==> src/rtl/timer_pkg.sv <==
// Shared types and constants for the mm:ss countdown timer.
package timer_pkg;

    localparam int unsigned FIELD_W = 6;
    localparam int unsigned STATE_W = 2;
    localparam int unsigned SEC_MAX = 59;

    typedef logic [FIELD_W-1:0] time_field_t;

    typedef enum logic [STATE_W-1:0] {
        IDLE  = 2'd0,
        RUN   = 2'd1,
        PAUSE = 2'd2,
        ALARM = 2'd3
    } cd_state_t;

    // Increment that wraps to zero once the field has reached its ceiling.
    function automatic time_field_t wrap_inc(input time_field_t v, input time_field_t max_v);
        return (v >= max_v) ? '0 : v + FIELD_W'(1);
    endfunction

endpackage

==> src/rtl/mmss_counter.sv <==
// MM:SS value register with setting increments (wrap, no carry) and countdown borrow.
module mmss_counter
    import timer_pkg::*;
#(
    parameter int unsigned MAX_MIN = 59
) (
    input  logic               clk,
    input  logic               rst,
    input  logic               load_zero,
    input  logic               inc_min,
    input  logic               inc_sec,
    input  logic               dec,
    output logic [FIELD_W-1:0] mm,
    output logic [FIELD_W-1:0] ss,
    output logic               is_zero,
    output logic               is_one
);

    time_field_t mm_q, mm_d;
    time_field_t ss_q, ss_d;
    logic        is_zero_q, is_zero_d;
    logic        is_one_q, is_one_d;

    // load_zero wins over dec, dec wins over the setting increments
    always_comb begin
        mm_d = mm_q;
        ss_d = ss_q;
        if (load_zero) begin
            mm_d = '0;
            ss_d = '0;
        end else if (dec) begin
            if (ss_q != '0) begin
                ss_d = ss_q - FIELD_W'(1);
            end else if (mm_q != '0) begin
                mm_d = mm_q - FIELD_W'(1);
                ss_d = FIELD_W'(SEC_MAX);
            end
        end else begin
            if (inc_min) begin
                mm_d = wrap_inc(mm_q, FIELD_W'(MAX_MIN));
            end
            if (inc_sec) begin
                ss_d = wrap_inc(ss_q, FIELD_W'(SEC_MAX));
            end
        end
        // flags are registered alongside the value so they always match it
        is_zero_d = (mm_d == '0) && (ss_d == '0);
        is_one_d  = (mm_d == '0) && (ss_d == FIELD_W'(1));
    end

    always_ff @(posedge clk) begin
        if (rst) begin
            mm_q      <= '0;
            ss_q      <= '0;
            is_zero_q <= 1'b1;
            is_one_q  <= 1'b0;
        end else begin
            mm_q      <= mm_d;
            ss_q      <= ss_d;
            is_zero_q <= is_zero_d;
            is_one_q  <= is_one_d;
        end
    end

    assign mm      = mm_q;
    assign ss      = ss_q;
    assign is_zero = is_zero_q;
    assign is_one  = is_one_q;

endmodule

==> src/rtl/countdown_ctrl.sv <==
// Set/run/pause/alarm sequencer for the mm:ss countdown timer.
// CDC_ALARM_TIMEOUT_EN adds an alarm auto-clear after ALARM_SECS ticks.
module countdown_ctrl
    import timer_pkg::*;
#(
    parameter int unsigned MAX_MIN = 59
`ifdef CDC_ALARM_TIMEOUT_EN
    ,
    parameter int unsigned ALARM_SECS = 10
`endif
) (
    input  logic               clk,
    input  logic               rst,
    input  logic               tick,
    input  logic               btn_start,
    input  logic               btn_clear,
    input  logic               btn_inc_min,
    input  logic               btn_inc_sec,
    output logic [FIELD_W-1:0] mm,
    output logic [FIELD_W-1:0] ss,
    output logic               running,
    output logic               alarm,
    output logic [STATE_W-1:0] state_o
);

    cd_state_t state_q, state_d;
    logic      running_q, running_d;
    logic      alarm_q, alarm_d;

    logic load_zero;
    logic inc_min;
    logic inc_sec;
    logic dec;
    logic is_zero;
    logic is_one;

`ifdef CDC_ALARM_TIMEOUT_EN
    time_field_t alarm_cnt_q, alarm_cnt_d;
`endif

    mmss_counter #(
        .MAX_MIN (MAX_MIN)
    ) u_mmss (
        .clk       (clk),
        .rst       (rst),
        .load_zero (load_zero),
        .inc_min   (inc_min),
        .inc_sec   (inc_sec),
        .dec       (dec),
        .mm        (mm),
        .ss        (ss),
        .is_zero   (is_zero),
        .is_one    (is_one)
    );

    // Next state and counter controls; priority clear > start > tick > inc
    always_comb begin
        state_d   = state_q;
        load_zero = 1'b0;
        inc_min   = 1'b0;
        inc_sec   = 1'b0;
        dec       = 1'b0;
`ifdef CDC_ALARM_TIMEOUT_EN
        alarm_cnt_d = alarm_cnt_q;
`endif
        case (state_q)
            IDLE: begin
                if (btn_clear) begin
                    load_zero = 1'b1;
                end else if (btn_start) begin
                    if (!is_zero) begin
                        state_d = RUN;
                    end
                end else begin
                    inc_min = btn_inc_min;
                    inc_sec = btn_inc_sec;
                end
            end
            RUN: begin
                if (btn_clear) begin
                    state_d   = IDLE;
                    load_zero = 1'b1;
                end else if (btn_start) begin
                    state_d = PAUSE;
                end else if (tick) begin
                    dec = 1'b1;
                    // the 00:01 -> 00:00 step lands directly in ALARM
                    if (is_one) begin
                        state_d = ALARM;
`ifdef CDC_ALARM_TIMEOUT_EN
                        alarm_cnt_d = '0;
`endif
                    end
                end
            end
            PAUSE: begin
                if (btn_clear) begin
                    state_d   = IDLE;
                    load_zero = 1'b1;
                end else if (btn_start) begin
                    state_d = RUN;
                end
            end
            ALARM: begin
                if (btn_clear || btn_start) begin
                    state_d   = IDLE;
                    load_zero = 1'b1;
                end
`ifdef CDC_ALARM_TIMEOUT_EN
                else if (tick) begin
                    if ((alarm_cnt_q + FIELD_W'(1)) >= FIELD_W'(ALARM_SECS)) begin
                        state_d   = IDLE;
                        load_zero = 1'b1;
                    end else begin
                        alarm_cnt_d = alarm_cnt_q + FIELD_W'(1);
                    end
                end
`endif
            end
            default: begin
                state_d   = IDLE;
                load_zero = 1'b1;
            end
        endcase

        running_d = (state_d == RUN);
        alarm_d   = (state_d == ALARM);
    end

    always_ff @(posedge clk) begin
        if (rst) begin
            state_q   <= IDLE;
            running_q <= 1'b0;
            alarm_q   <= 1'b0;
        end else begin
            state_q   <= state_d;
            running_q <= running_d;
            alarm_q   <= alarm_d;
        end
    end

`ifdef CDC_ALARM_TIMEOUT_EN
    always_ff @(posedge clk) begin
        if (rst) begin
            alarm_cnt_q <= '0;
        end else begin
            alarm_cnt_q <= alarm_cnt_d;
        end
    end
`endif

    assign running = running_q;
    assign alarm   = alarm_q;
    assign state_o = state_q;

endmodule

==> config.mk <==
export PLATFORM = asap7
export DESIGN_NAME = countdown_ctrl
export DESIGN_NICKNAME = d
export VERILOG_FILES = /design/src/rtl/timer_pkg.sv /design/src/rtl/mmss_counter.sv /design/src/rtl/countdown_ctrl.sv
export SDC_FILE = /design/constraint.sdc
export NUM_CORES = 1
export LEC_CHECK = 0
export BUFFER_PORTS_ARGS = -buffer_cell BUFx2_ASAP7_75t_R
export CAP_MARGIN = 5
export CORE_MARGIN = 1.5
export CORE_UTILIZATION = 35
export CORNER = BC
export CTS_BUF_LIST = BUFx16f_ASAP7_75t_R
export DETAILED_ROUTE_END_ITERATION = 10
export GPL_TIMING_DRIVEN = 0
export PLACE_DENSITY = 0.51
export SYNTH_ARGS = -nofsm -noshare
export SYNTH_HDL_FRONTEND = slang
export SYNTH_SLANG_ARGS = --single-unit
export TNS_END_PERCENT = 50
==> constraint.sdc <==
# times in ps, capacitances in fF
create_clock -name clk -period 250 [get_ports clk]
set_input_delay 50 -clock clk [delete_from_list [all_inputs] [get_ports clk]]
set_output_delay 50 -clock clk [all_outputs]
set_load 2 [all_outputs]
# After elaboration in Yosys (flattened, before gate mapping)
# Cells that the tools add are included.
[op_classes] add_sub_neg=4 n_lt_le_gt_ge=2 eq_ne=6 muxes=36 reduce_logical=9
[op_table] cell="2-to-1 mux 6 bit" n=12
[op_table] cell="2-to-1 mux 2 bit" n=10
[op_table] cell="adder 6 x 1 -> 6 bit, second input constant" n=2
[op_table] cell="greater-or-equal comparator 6 bit, second input constant" n=2
[op_table] cell="zero test 6 bit" n=2
[op_table] cell="2-to-1 mux 1 bit" n=12
[op_table] cell="nonzero test 6 bit" n=2
[op_table] cell="subtractor 6 x 1 -> 6 bit, second input constant" n=2
[op_table] cell="case mux 2 bit (4 select lines)" n=1
[op_table] cell="equality test 2 bit, second input constant" n=3
[op_table] cell="equality test 6 x 1 -> 1 bit, second input constant" n=1
[op_table] cell="equality test 2 x 1 -> 1 bit, second input constant" n=2
[op_table] cell="OR reduction 3 bit" n=1
[op_table] cell="logical AND 1 bit" n=2
[op_table] cell="zero test 2 bit" n=1
[op_table] cell="case mux 1 bit (2 select lines)" n=1
[op_table] cell="logical OR 1 bit" n=1
[word_totals] register_bits=18 in_bits=7 out_inout_bits=16 word_cells=64

# Logic depth before layout (Yosys ltp)
# Gate-level depths: netlist of the first run.
[depth] ltp_word=8 ltp_mapped=9 ltp_nobuf=7

# By module
# From an unflattened synthesis of the first run, not the netlist that was laid out.
[unflattened] cells_unflattened=212 hier_area_um2=24.844
[by_module_without_submodules] module="mmss_counter" instances=1 cells_per_inst=179 area_each_um2=20.864 seq_area_each_um2=4.082
[by_module_without_submodules] module="countdown_ctrl" instances=1 cells_per_inst=33 area_each_um2=3.980 seq_area_each_um2=1.166

# Worst setup path before layout of the first run
# OpenSTA, ideal clock, no wires.
[synth_path] path_kind="register to register" startpoint="register u_mmss.ss_q[3] (netlist: u_mmss.ss[3])" endpoint="register u_mmss.is_one_q (netlist: u_mmss.is_one)" setup_time_ps=15.4 arrival_time_ps=209.9 t_required_ps=234.6 path_slack_ps=24.8 stages_incl_launch_ff=8 n_path_buf=0 synth_period_minus_slack_ps=225.2 cell_sequence="DFFHQNx1 > AND4x2 > AND4x1 > OR3x1 > AND2x2 > AO21x2 > AND5x2 > AND4x2"
[synth_between] elab_chain_cells=7 word_cells_on_any_way=16 cone_classes="add/sub (2); order compare (1); eq/ne (1); mux (9); reduce/logical (3)"
[synth_rtl] element="start, declared" line="mmss_counter.sv:20" source="time_field_t ss_q, ss_d;"
[synth_rtl] element="start signal, assigned" line="mmss_counter.sv:59" source="ss_q <= ss_d;"
[synth_rtl] element="adder 6 x 1 -> 6 bit / greater-or-equal comparator 6 bit (equally long branches)" line="timer_pkg.sv:19" source="return (v >= max_v) ? '0 : v + FIELD_W'(1);"
[synth_rtl] element="2-to-1 mux 6 bit" line="timer_pkg.sv:19"
[synth_rtl] element="2-to-1 mux 6 bit" line="mmss_counter.sv:42" source="if (inc_sec) begin"
[synth_rtl] element="2-to-1 mux 6 bit" line="mmss_counter.sv:31" source="end else if (dec) begin"
[synth_rtl] element="2-to-1 mux 6 bit" line="mmss_counter.sv:28" source="if (load_zero) begin"
[synth_rtl] element="equality test 6 x 1 -> 1 bit" line="mmss_counter.sv:48" source="is_one_d = (mm_d == '0) && (ss_d == FIELD_W'(1));"
[synth_rtl] element="logical AND 1 bit (*)" line="mmss_counter.sv:48"
[synth_rtl] element="end signal, assigned" line="mmss_counter.sv:61" source="is_one_q <= is_one_d;"
[synth_rtl] element="end, declared" line="mmss_counter.sv:22" source="logic is_one_q, is_one_d;"
# Every way passes the cells marked *; elsewhere a longest branch is shown, timed or not.
# A chain may end at the register's enable or synchronous reset.

# Worst setup path in the final report of the first run
# Same ends and word-level chain as after synthesis.

==> impl_summary.log, run 1 <==
[metrics] post-detailed-route wirelength per cell: about 1.8 µm
[metrics] Setup violations, final: 0
[metrics] Slew @ Worst Pin: about 48 ps
[metrics] Crit path required time: between 200 and 300 ps
[metrics] y dimension of the die: 11.1 µm
[metrics] share of final-layout standard cells stronger than drive strength 1: 0.461
[metrics] Detailed Route Iter0 Violations: 63
[metrics] Sink Count: 18
[metrics] sort of element at the end of the critical path: register
[metrics] post-route setup slack: ~16 ps
[metrics] number of max-slew violations in the final report: 0
[metrics] count of filler cells inserted in the layout: between 300 and 400
[metrics] sequential share of the synthesized area: 0.230
[metrics] count of nets left with antenna violations after detail routing: 0
[metrics] Antenna Cells: 0
[metrics] Gates resized, CTS repair: 0
[metrics] count of maximum capacitance violations: 0
[metrics] area of the core: 63.0 µm²
[metrics] CTS HTree Levels: 1
[metrics] proportion of synthesized flip-flops having asynchronous set or reset: 0
[metrics] final setup skew: approximately 1.8 ps
[metrics] Cell Area, Synth: 22.8 µm²
[metrics] min Tclk post-route: ~230 ps
[metrics] sequential standard cell area: between 5 and 6 µm²
[metrics] total setup buffers inserted after CTS: 0
[metrics] DR vias/cell: ~6.4
[metrics] num ports: 23
[metrics] path class of the lowest-slack min-delay path: in2reg
[metrics] Layout Nets: ~230
[metrics] starting utilization of the core area: 0.361
[metrics] Clock Tree Root: BUFx16f
[metrics] post-synthesis cell count: between 150 and 200
[metrics] number of placed cells counting well taps: 272
[metrics] number of buffers inserted by hold repair at cts: 0
[metrics] gp weighted congestion: between 0.5 and 0.6
[metrics] highest net fanout along the worst path: 6
[metrics] Site Rows: 29
[metrics] leading cell types in the layout, fill and taps excluded: BUFx2 (27), INVx1 (21), NOR2x1 (18), DFFHQNx1 (18), AND2x2 (15)
[metrics] length of routed M3 wiring: between 200 and 250 µm
[metrics] all-layer global routing usage: 0.0500
[metrics] total power after layout: 0.301 mW
[metrics] total M4 wirelength after detailed routing: between 20 and 30 µm
[metrics] Critical Path AT: between 200 and 300 ps
[metrics] Highest Clock Rate: 4270 MHz
[metrics] pre-CTS setup slack: -2.70 ps
[metrics] Cell Pwr Density: around 11000 nW/µm²
[metrics] Synth top area share: 0.230
[metrics] detailed placement HPWL: between 300 and 400 µm
[metrics] number of buffers inserted during clock tree synthesis: 3
[metrics] pin count of the biggest net entering global routing: 11
[metrics] ranking of synthesized cells by area: DFFHQNx1 (23%), NOR2x1 (6.9%), AND2x2 (5.8%)
[metrics] input/output buffers: 22
[metrics] vias in the first global route: 1663
[metrics] multi-input gate area in the final layout: 14.9 µm²
[metrics] number of cells in the finished layout apart from fillers: between 200 and 300
[metrics] top cell type by total area after synthesis: DFFHQNx1
[metrics] total length of routed wires: between 500 and 600 µm
[metrics] status: finished clean
[metrics] part of the cycle the worst path needs: 0.936
[metrics] commonest non-fill, non-tap cell in the layout: BUFx2
[metrics] number of synthesized register bits: 18
[metrics] total via count after detailed routing: 1755
[metrics] nature of the critical path startpoint: register
[metrics] tightest slew margin relative to the limit: 0.849
[metrics] die area: roughly 120 µm²
[metrics] Static Leak: approximately 20 nW
[metrics] buffers from clock root to sink, at most: 2
[metrics] number of warnings printed during yosys synthesis: 1
[metrics] number of remaining DRC errors: 0
[metrics] area growth from synthesis to final layout: 18.7%
[metrics] clock input transition at the sequential cells of the worst setup and hold paths: about 7.7 ps
[metrics] setup repair after global routing missed its margin: no
[metrics] later-pin clock latency in the skew report: about 29 ps
[metrics] total congestion overflow after global routing: 0
[metrics] final hold viol count: 0
[metrics] maximum ir drop on the vdd rail: 0.00333 V
[metrics] commonest register cell after synthesis: DFFHQNx1
[metrics] Die X-Extent: about 11 µm
[metrics] global-route wire length before repair: 802 µm
[metrics] first-pass iteration count of the detailed router: 2
[metrics] average cell area after synthesis: about 0.12 µm²
[metrics] Unique masters post-synth: 40
[metrics] CTS tree: done
[metrics] critical path type: reg2reg
[metrics] Net Count, Synth: between 150 and 200
[metrics] post-route M2 wirelength: roughly 220 µm
registers in the layout, summed over array words and instances, names as in the netlist:
signal and flops:
alarm 1, running 1, state_o 2, u_mmss.is_one 1
u_mmss.is_zero 1, u_mmss.mm 6, u_mmss.ss 6
cells in the mapped netlist, types with 2 or more instances:
| cell | number |
|---|---|
| NOR3x1 | 3 |
| OR3x1 | 4 |
| BUFx6f | 4 |
| INVx1 | 21 |
| XNOR2x2 | 6 |
| AOI21x1 | 5 |
| AND4x1 | 8 |
| AND2x2 | 15 |
| OAI21x1 | 4 |
| AND3x1 | 6 |
| BUFx2 | 5 |
| AO211x2 | 2 |
| OA211x2 | 5 |
| OR2x2 | 3 |
| BUFx4f | 2 |
| OR3x2 | 6 |
| BUFx3 | 3 |
| OR5x1 | 2 |
| OAI22x1 | 2 |
| DFFHQNx1 | 18 |
| OA21x2 | 10 |
| AND4x2 | 3 |
| AO21x2 | 2 |
| AO21x1 | 14 |
| NOR2x1 | 18 |
| NAND2x1 | 4 |
| AND5x1 | 4 |
through the flow:
| step | hold slack [ps] | util | instance area (µm²) | TNS, ps |
|---|---|---|---|---|
| after global placement | 64.6 | 0.414 | 26.1 | -6.34 |
| final | 34.8 | 0.429 | 27.0 | 0 |
| after CTS | 34.6 | 0.429 | 27.0 | 0 |
| after detailed placement | 64.9 | 0.414 | 26.1 | -4.89 |
| after floorplan | 47.7 | - | 22.8 | 0 |
| after global routing | 35.1 | 0.429 | 27.0 | 0 |
worst max-delay path, stage by stage, from the launching register on:
cell and delay [ps]:
DFFHQNx1 52, AND4x2 42, AND4x1 28, OR3x1 14, AND2x2 14, AO21x2 18, AND5x2 30, AND4x2 24
path summary, 6_finish.rpt:
kind / slack (ps) / endpoint / startpoint / cells past startpoint
min reg2reg: 66 / u_mmss.mm[5]$_SDFF_PP0_ / u_mmss.mm[5]$_SDFF_PP0_ / 2
max reg2reg: 16 / u_mmss.is_one$_SDFF_PP0_ / u_mmss.ss[3]$_SDFF_PP0_ / 7
min: 35 / u_mmss.ss[0]$_SDFF_PP0_ / rst / 2
max: 16 / u_mmss.is_one$_SDFF_PP0_ / u_mmss.ss[3]$_SDFF_PP0_ / 7
power breakdown:
part / leakage, nW / total [mW] / switching [mW] / internal [mW]
logic: 16.1 / 0.0349 / 0.0186 / 0.0163
clock network: 0.978 / 0.154 / 0.0445 / 0.109
registers: 2.93 / 0.112 / 0.000438 / 0.111
total: 20.0 / 0.301 / 0.0635 / 0.237
kinds of logic after synthesis:
group,Yosys count,share of synthesized area
compound gates,48,0.241
xor+xnor,6,0.0423
buf+inv,38,0.117
flops,18,0.230
simple gates,82,0.369
layer usage:
layer | global-route usage | up-vias | part of all wire
M4 | 0.0121 | 17 | 0.057
M6 | 0 | 0 | 0
M5 | 0.0128 | 0 | 0.026
M2 | 0.118 | 954 | 0.44
M7 | 0 | - | 0
M1 | - | 718 | -
M3 | 0.0985 | 66 | 0.47
cell type report:
type | instances | area share
multi-input combinational | 136 | 0.550
timing repair buffer | 22 | 0.0593
sequential | 18 | 0.194
inverter | 23 | 0.0388
clock buffer | 3 | 0.0356
tap | 58 | 0.0626
buffer | 15 | 0.0599
No activity file was read; power rests on OpenSTA's default activity.
==> run 2: changes to the inputs <==
--- a/config.mk
+++ b/config.mk
@@ -10,7 +10,7 @@
 export CORE_MARGIN = 1.5
 export CORE_UTILIZATION = 35
 export CORNER = BC
-export CTS_BUF_LIST = BUFx16f_ASAP7_75t_R
+export CTS_BUF_LIST = BUFx8_ASAP7_75t_R
 export DETAILED_ROUTE_END_ITERATION = 10
 export GPL_TIMING_DRIVEN = 0
 export PLACE_DENSITY = 0.51
==> impl_summary.log, run 2 (same netlist as run 1, synthesis figures left out) <==
[metrics] starting utilization of the core area: 0.361 (unchanged)
[metrics] commonest non-fill, non-tap cell in the layout: BUFx2
[metrics] Highest Clock Rate: 4310 MHz (+0.76%)
[metrics] final non-filler cell area: 26.6 µm² (-1.6%)
[metrics] Most Frequent Cell on Critical Path: AND4x2
[metrics] sequential standard cell area: 5.25 µm² (unchanged)
[metrics] count of nets left with antenna violations after detail routing: 0 (unchanged)
[metrics] total length of routed wires: 501 µm (-0.79%)
[metrics] y dimension of the die: 11.1 µm (unchanged)
[metrics] CTS HTree Levels: 1 (unchanged)
[metrics] gp weighted congestion: 0.525 (unchanged)
[metrics] post-detailed-route wirelength per cell: 1.82 µm (-0.79%)
[metrics] later-pin clock latency in the skew report: 34 ps (+5 ps)
[metrics] Int Pwr: 0.181 mW (-24%)
[metrics] num ports: 23 (unchanged)
[metrics] number of remaining DRC errors: 0 (unchanged)
[metrics] total placed instance area: 26.1 µm² (unchanged)
[metrics] total via count after detailed routing: 1748 (-0.40%)
[metrics] share of power burned in registers: 0.469 (+0.097)
[metrics] number of cells on the worst reg-to-reg path: 7 (unchanged)
[metrics] leading cell types in the layout, fill and taps excluded: BUFx2 (27), INVx1 (21), NOR2x1 (18), DFFHQNx1 (18), AND2x2 (15)
[metrics] count of maximum capacitance violations: 0 (unchanged)
[metrics] buffers from clock root to sink, at most: 2 (unchanged)
[metrics] Die X-Extent: 11.1 µm (unchanged)
[metrics] Layout Nets: 226 (unchanged)
[metrics] min Tclk post-route: 232 ps (-1.78 ps)
[metrics] worst-path cell with the longest stage delay: DFFHQNx1
[metrics] part of the cycle the worst path needs: 0.929 (-0.00710)
[metrics] share of final-layout standard cells stronger than drive strength 1: 0.461 (unchanged)
[metrics] delay-heaviest family, CP: simple AND/OR/NAND/NOR gates
[metrics] total setup buffers inserted after CTS: 0 (unchanged)
[metrics] count of buffering cells on the critical path with inverters included: 0 (unchanged)
[metrics] Site Rows: 29 (unchanged)
[metrics] final setup skew: 1.26 ps (-0.524 ps)
[metrics] area growth from synthesis to final layout: 16.8%
[metrics] number of max-slew violations in the final report: 0 (unchanged)
[metrics] path class of the lowest-slack min-delay path: in2reg
[metrics] number of buffers inserted during clock tree synthesis: 3 (unchanged)
[metrics] instance count on the critical path: 7 (unchanged)
[metrics] status: finished clean
[metrics] critical path type: reg2reg
[metrics] Gates resized, CTS repair: 0 (unchanged)
[metrics] first-pass iteration count of the detailed router: 2 (unchanged)
[metrics] number of cells on the worst hold path: 2 (unchanged)
[metrics] Static Leak: 19.5 nW (-2.6%)
[metrics] highest net fanout along the worst path: 6 (unchanged)
[metrics] pre-CTS setup slack: -2.70 ps (unchanged)
[metrics] number of buffers inserted by hold repair at cts: 0 (unchanged)
[metrics] maximum ir drop on the vdd rail: 0.00235 V (-30%)
[metrics] critical path cell sequence: AND4x2, AND4x1, OR3x1, AND2x2, AO21x2, AND5x2, AND4x2
[metrics] all-layer global routing usage: 0.0499 (-0.000114)
[metrics] vias in the first global route: 1654 (-0.54%)
[metrics] Detailed Route Iter0 Violations: 53 (-16%)
[metrics] post-route setup slack: 17.8 ps (+1.78 ps)
[metrics] sort of element at the end of the critical path: register
[metrics] die area: 122 µm² (unchanged)
[metrics] DR vias/cell: 6.36 (-0.40%)
[metrics] Critical Path AT: 259 ps (+7 ps)
[metrics] CTS tree: done
[metrics] peak per-stage delay on the critical path: 54 ps (+2 ps)
[metrics] Comb power frac: 0.147 (+0.031)
[metrics] tightest slew margin relative to the limit: 0.849 (about the same)
[metrics] final hold viol count: 0 (unchanged)
[metrics] Clock Tree Root: BUFx8
[metrics] multi-input gate area in the final layout: 14.9 µm² (unchanged)
[metrics] clock input transition at the sequential cells of the worst setup and hold paths: 11 ps (+3 ps)
[metrics] switching pwr: 0.0556 mW (-12%)
[metrics] global-route wire length before repair: 800 µm (-0.25%)
[metrics] pin count of the biggest net entering global routing: 11 (unchanged)
[metrics] Setup violations, final: 0 (unchanged)
[metrics] Slew @ Worst Pin: 48.4 ps (+0.0410 ps)
[metrics] clock network power share: 0.385 (-0.127)
[metrics] detailed placement HPWL: 393 µm (unchanged)
[metrics] switching portion of total power: 0.234 (+0.0233)
[metrics] setup repair after global routing missed its margin: no
[metrics] nature of the critical path startpoint: register
[metrics] Antenna Cells: 0 (unchanged)
[metrics] Cell Pwr Density: 8910 nW/µm² (-20%)
[metrics] Sink Count: 18 (unchanged)
[metrics] total power after layout: 0.237 mW (-21%)
[metrics] count of filler cells inserted in the layout: 344 (+0.58%)
[metrics] input/output buffers: 22 (unchanged)
[metrics] total congestion overflow after global routing: 0 (unchanged)
[metrics] area of the core: 63.0 µm² (unchanged)
[metrics] Crit path required time: 277 ps (+8 ps)
[run 2: cell count changes in the layout (fill, tap and decap cells not counted)]
cell     previous run  this run
BUFx16f             3         0
BUFx8               1         4
[run 2: worst paths after layout]
| path | slack, ps | startpoint | endpoint |
|---|---|---|---|
| max | 18 | u_mmss.ss[3]$_SDFF_PP0_ | u_mmss.is_one$_SDFF_PP0_ |
| min | 29 | rst | u_mmss.ss[0]$_SDFF_PP0_ |
| max reg2reg | 18 | u_mmss.ss[3]$_SDFF_PP0_ | u_mmss.is_one$_SDFF_PP0_ |
| min reg2reg | 65 | u_mmss.mm[5]$_SDFF_PP0_ | u_mmss.mm[5]$_SDFF_PP0_ |
[run 2: through the flow]
step / hold slack [ps] / util / std cells / TNS, ps
after floorplan: 47.7 / - / 192 / 0
final: 28.9 / 0.422 / 275 / 0
after global routing: 29.1 / 0.422 / 275 / 0
after global placement: 64.6 / 0.414 / 272 / -6.34
after detailed placement: 64.9 / 0.414 / 272 / -4.89
after CTS: 28.6 / 0.422 / 275 / 0
[run 2: final cells by class]
| cell class | count | area share |
|---|---|---|
| buffer | 15 | 0.0609 |
| inverter | 23 | 0.0395 |
| sequential | 18 | 0.197 |
| multi-input combinational | 136 | 0.559 |
| clock buffer | 3 | 0.0197 |
| timing repair buffer | 22 | 0.0603 |
| tap | 58 | 0.0636 |
[run 2: worst register-to-register path, stage by stage (launching register included)]
cell and delay (ps):
DFFHQNx1 54, AND4x2 44, AND4x1 28, OR3x1 14
AND2x2 14, AO21x2 18, AND5x2 31, AND4x2 24
[run 2: power groups by stage]
stage               Sequential (mW)  Combinational [mW]  Clock [mW]
finish                        0.111              0.0347      0.0912
global route                  0.111              0.0362      0.0950
CTS                           0.111              0.0348      0.0927
detailed placement            0.114              0.0347           0
global placement              0.114              0.0348           0
floorplan                     0.114              0.0277           0
[run 2: layer usage]
layer / vias up / track usage / wire length [µm]
M4: 16 / 0.0111 / 25
M6: 0 / 0 / 0
M2: 946 / 0.119 / 224
M1: 718 / - / -
M3: 68 / 0.0982 / 239
M5: 0 / 0.0128 / 12
M7: - / 0 / 0
==> run 3: changes to the inputs <==
--- a/config.mk
+++ b/config.mk
@@ -7,13 +7,13 @@
 export LEC_CHECK = 0
 export BUFFER_PORTS_ARGS = -buffer_cell BUFx2_ASAP7_75t_R
 export CAP_MARGIN = 5
-export CORE_MARGIN = 1.5
 export CORE_UTILIZATION = 35
 export CORNER = BC
 export CTS_BUF_LIST = BUFx8_ASAP7_75t_R
 export DETAILED_ROUTE_END_ITERATION = 10
 export GPL_TIMING_DRIVEN = 0
 export PLACE_DENSITY = 0.51
+export SETUP_SLACK_MARGIN = 20.0
 export SYNTH_ARGS = -nofsm -noshare
 export SYNTH_HDL_FRONTEND = slang
 export SYNTH_SLANG_ARGS = --single-unit
==> constraint.sdc (replaced) <==
# times in ps, capacitances in fF
create_clock -name clk -period 290 [get_ports clk]
set_input_delay 58 -clock clk [delete_from_list [all_inputs] [get_ports clk]]
set_output_delay 58 -clock clk [all_outputs]
set_load 2 [all_outputs]
==> impl_summary.log, run 3 (same netlist as run 1, synthesis figures left out) <==
[metrics] status: finished clean
[metrics] launching element of the worst setup path: state_o[1]$_SDFF_PP0_
[metrics] total length of routed wires: 503 µm (+0.40%)
[metrics] delay-heaviest family, CP: simple AND/OR/NAND/NOR gates
[metrics] clock input transition at the sequential cells of the worst setup and hold paths: 12 ps (about the same)
[metrics] CTS HTree Levels: 1 (unchanged)
[metrics] Die X-Extent: 10.1 µm (-9.0%)
[metrics] num ports: 23 (unchanged)
[metrics] nature of the critical path startpoint: register
[metrics] Gates resized, CTS repair: 0 (unchanged)
[metrics] number of buffers inserted by hold repair at cts: 0 (unchanged)
[metrics] Cell Pwr Density: 8300 nW/µm² (-6.8%)
[metrics] Setup violations, final: 0 (unchanged)
[metrics] busiest metal layer after global routing: M2
[metrics] peak per-stage delay on the critical path: 56 ps (+2 ps)
[metrics] Worst R2R Start: state_o[1]$_SDFF_PP0_
[metrics] Slew @ Worst Pin: 49.2 ps (+0.730 ps)
[metrics] global-route wire length before repair: 809 µm (+1.1%)
[metrics] first-pass iteration count of the detailed router: 2 (unchanged)
[metrics] later-pin clock latency in the skew report: 34 ps (about the same)
[metrics] Antenna Cells: 0 (unchanged)
[metrics] final hold viol count: 0 (unchanged)
[metrics] path class of the lowest-slack min-delay path: in2reg
[metrics] gp weighted congestion: 0.571 (+8.8%)
[metrics] Setup Total Neg Slack: 0 ps (unchanged)
[metrics] leading cell types in the layout, fill and taps excluded: BUFx2 (27), INVx1 (21), NOR2x1 (18), DFFHQNx1 (18), AND2x2 (15)
[metrics] Highest Clock Rate: 4300 MHz (-0.17%)
[metrics] CP endpoint: u_mmss.is_zero$_SDFF_PP1_
[metrics] number of buffers inserted during clock tree synthesis: 3 (unchanged)
[metrics] Site Rows: 29 (unchanged)
[metrics] Sink Count: 18 (unchanged)
[metrics] total setup buffers inserted after CTS: 0 (unchanged)
[metrics] number of cells on the worst reg-to-reg path: 8 (+1)
[metrics] Clock Tree Root: BUFx8
[metrics] share of final-layout standard cells stronger than drive strength 1: 0.463 (+0.00247)
[metrics] Layout Nets: 226 (unchanged)
[metrics] reg-to-reg critical path endpoint: u_mmss.is_zero$_SDFF_PP1_
[metrics] post-detailed-route wirelength per cell: 1.82 µm (about the same)
[metrics] count of buffering cells on the critical path with inverters included: 2 (+2)
[metrics] count of maximum capacitance violations: 0 (unchanged)
[metrics] area growth from synthesis to final layout: 17.5%
[metrics] sort of element at the end of the critical path: register
[metrics] buffers from clock root to sink, at most: 2 (unchanged)
[metrics] instance count on the critical path: 8 (+1)
[metrics] WHS: 35.8 ps (+6.87 ps)
[metrics] die area: 101 µm² (-17%)
[metrics] all-layer global routing usage: 0.0633 (+0.0134)
[metrics] worst setup slack for register-to-register paths: 57 ps (+40 ps)
[metrics] number of max-slew violations in the final report: 0 (unchanged)
[metrics] area of the core: 62.6 µm² (-0.67%)
[metrics] Static Leak: 19.6 nW (+0.78%)
[metrics] maximum ir drop on the vdd rail: 0.00219 V (-6.6%)
[metrics] setup repair after global routing missed its margin: no
[metrics] Crit path required time: 322 ps (+45 ps)
[metrics] CTS tree: done
[metrics] number of remaining DRC errors: 0 (unchanged)
[metrics] min Tclk post-route: 233 ps (+0.384 ps)
[metrics] Detailed Route Iter0 Violations: 78 (+47%)
[metrics] detailed placement HPWL: 392 µm (-0.18%)
[metrics] critical path cell sequence: INVx3, OR5x1, BUFx3, OR5x1, AND2x2, AO21x2, AND5x2, AO21x2
[metrics] highest net fanout along the worst path: 10 (+4)
[metrics] pin count of the biggest net entering global routing: 11 (unchanged)
[metrics] grt M4 use: 0.0130 (+0.00187)
[metrics] final setup skew: 1.29 ps (+0.0313 ps)
[metrics] worst-path cell with the longest stage delay: DFFHQNx1
[metrics] vias in the first global route: 1671 (+1.0%)
[metrics] total via count after detailed routing: 1818 (+4.0%)
[metrics] Critical Path AT: 264 ps (+5 ps)
[metrics] input/output buffers: 22 (unchanged)
[metrics] tightest slew margin relative to the limit: 0.846 (-0.00228)
[metrics] count of nets left with antenna violations after detail routing: 0 (unchanged)
[metrics] starting utilization of the core area: 0.364 (+0.00244)
[metrics] commonest non-fill, non-tap cell in the layout: BUFx2
[metrics] grt M3 use: 0.120 (+0.0215)
[metrics] number of placed cells counting well taps: 272 (unchanged)
[metrics] critical path type: reg2reg
[metrics] M2 Resource Use GR: 0.156 (+0.0370)
[metrics] part of the cycle the worst path needs: 0.802 (-0.127)
[metrics] DR vias/cell: 6.59 (+3.6%)
[metrics] y dimension of the die: 10.1 µm (-9.0%)
[metrics] total congestion overflow after global routing: 0 (unchanged)
[metrics] number of cells in the finished layout apart from fillers: 276 (+0.36%)
## run 3: cell count changes in the layout (fill, tap and decap cells not counted)
cell / previous run / this run
BUFx8: 4 / 5
## run 3: area by class of cell
class / instances / area [µm²]
plain buffers: 15 / 1.62
clock buffers: 4 / 0.700
fillers: 367 / 35.8
inverters: 23 / 1.05
multi-input cells: 136 / 14.9
flip-flops and latches: 18 / 5.25
well taps: 58 / 1.69
repair buffers: 22 / 1.60
## run 3: metrics by stage
| stage | utilization | instance area (µm²) | setup WS, ps | power, mW |
|---|---|---|---|---|
| floorplan | - | 22.8 | 60.9 | 0.122 |
| global placement | 0.417 | 26.1 | 28.3 | 0.129 |
| detailed placement | 0.417 | 26.1 | 28.1 | 0.129 |
| CTS | 0.428 | 26.8 | 58.5 | 0.223 |
| global route | 0.428 | 26.8 | 51.5 | 0.226 |
| finish | 0.428 | 26.8 | 57.4 | 0.222 |
## run 3: worst min-delay path by stage
stage               slack, ps  cells after the start                    start                 endpoint
detailed placement         65                      2  u_mmss.mm[5]$_SDFF_PP0_  u_mmss.mm[5]$_SDFF_PP0_
global route               37                      2                      rst  u_mmss.ss[0]$_SDFF_PP0_
floorplan                  56                      1                      rst  u_mmss.ss[0]$_SDFF_PP0_
global placement           65                      2  u_mmss.mm[5]$_SDFF_PP0_  u_mmss.mm[5]$_SDFF_PP0_
finish                     36                      2                      rst  u_mmss.ss[0]$_SDFF_PP0_
CTS                        37                      2                      rst  u_mmss.ss[0]$_SDFF_PP0_
## run 3: layer usage
metal	part of all wire	up-vias	routed length, µm
M1	-	719	-
M2	0.44	987	222
M3	0.46	95	233
M4	0.072	17	36
M5	0.020	0	10
M6	0	0	0
M7	0	-	0
## run 3: report_power, final
part	switching (mW)	internal [mW]	total [mW]
logic	0.0159	0.0140	0.0300
clock network	0.0342	0.0623	0.0965
registers	0.000396	0.0952	0.0956
total	0.0505	0.172	0.222
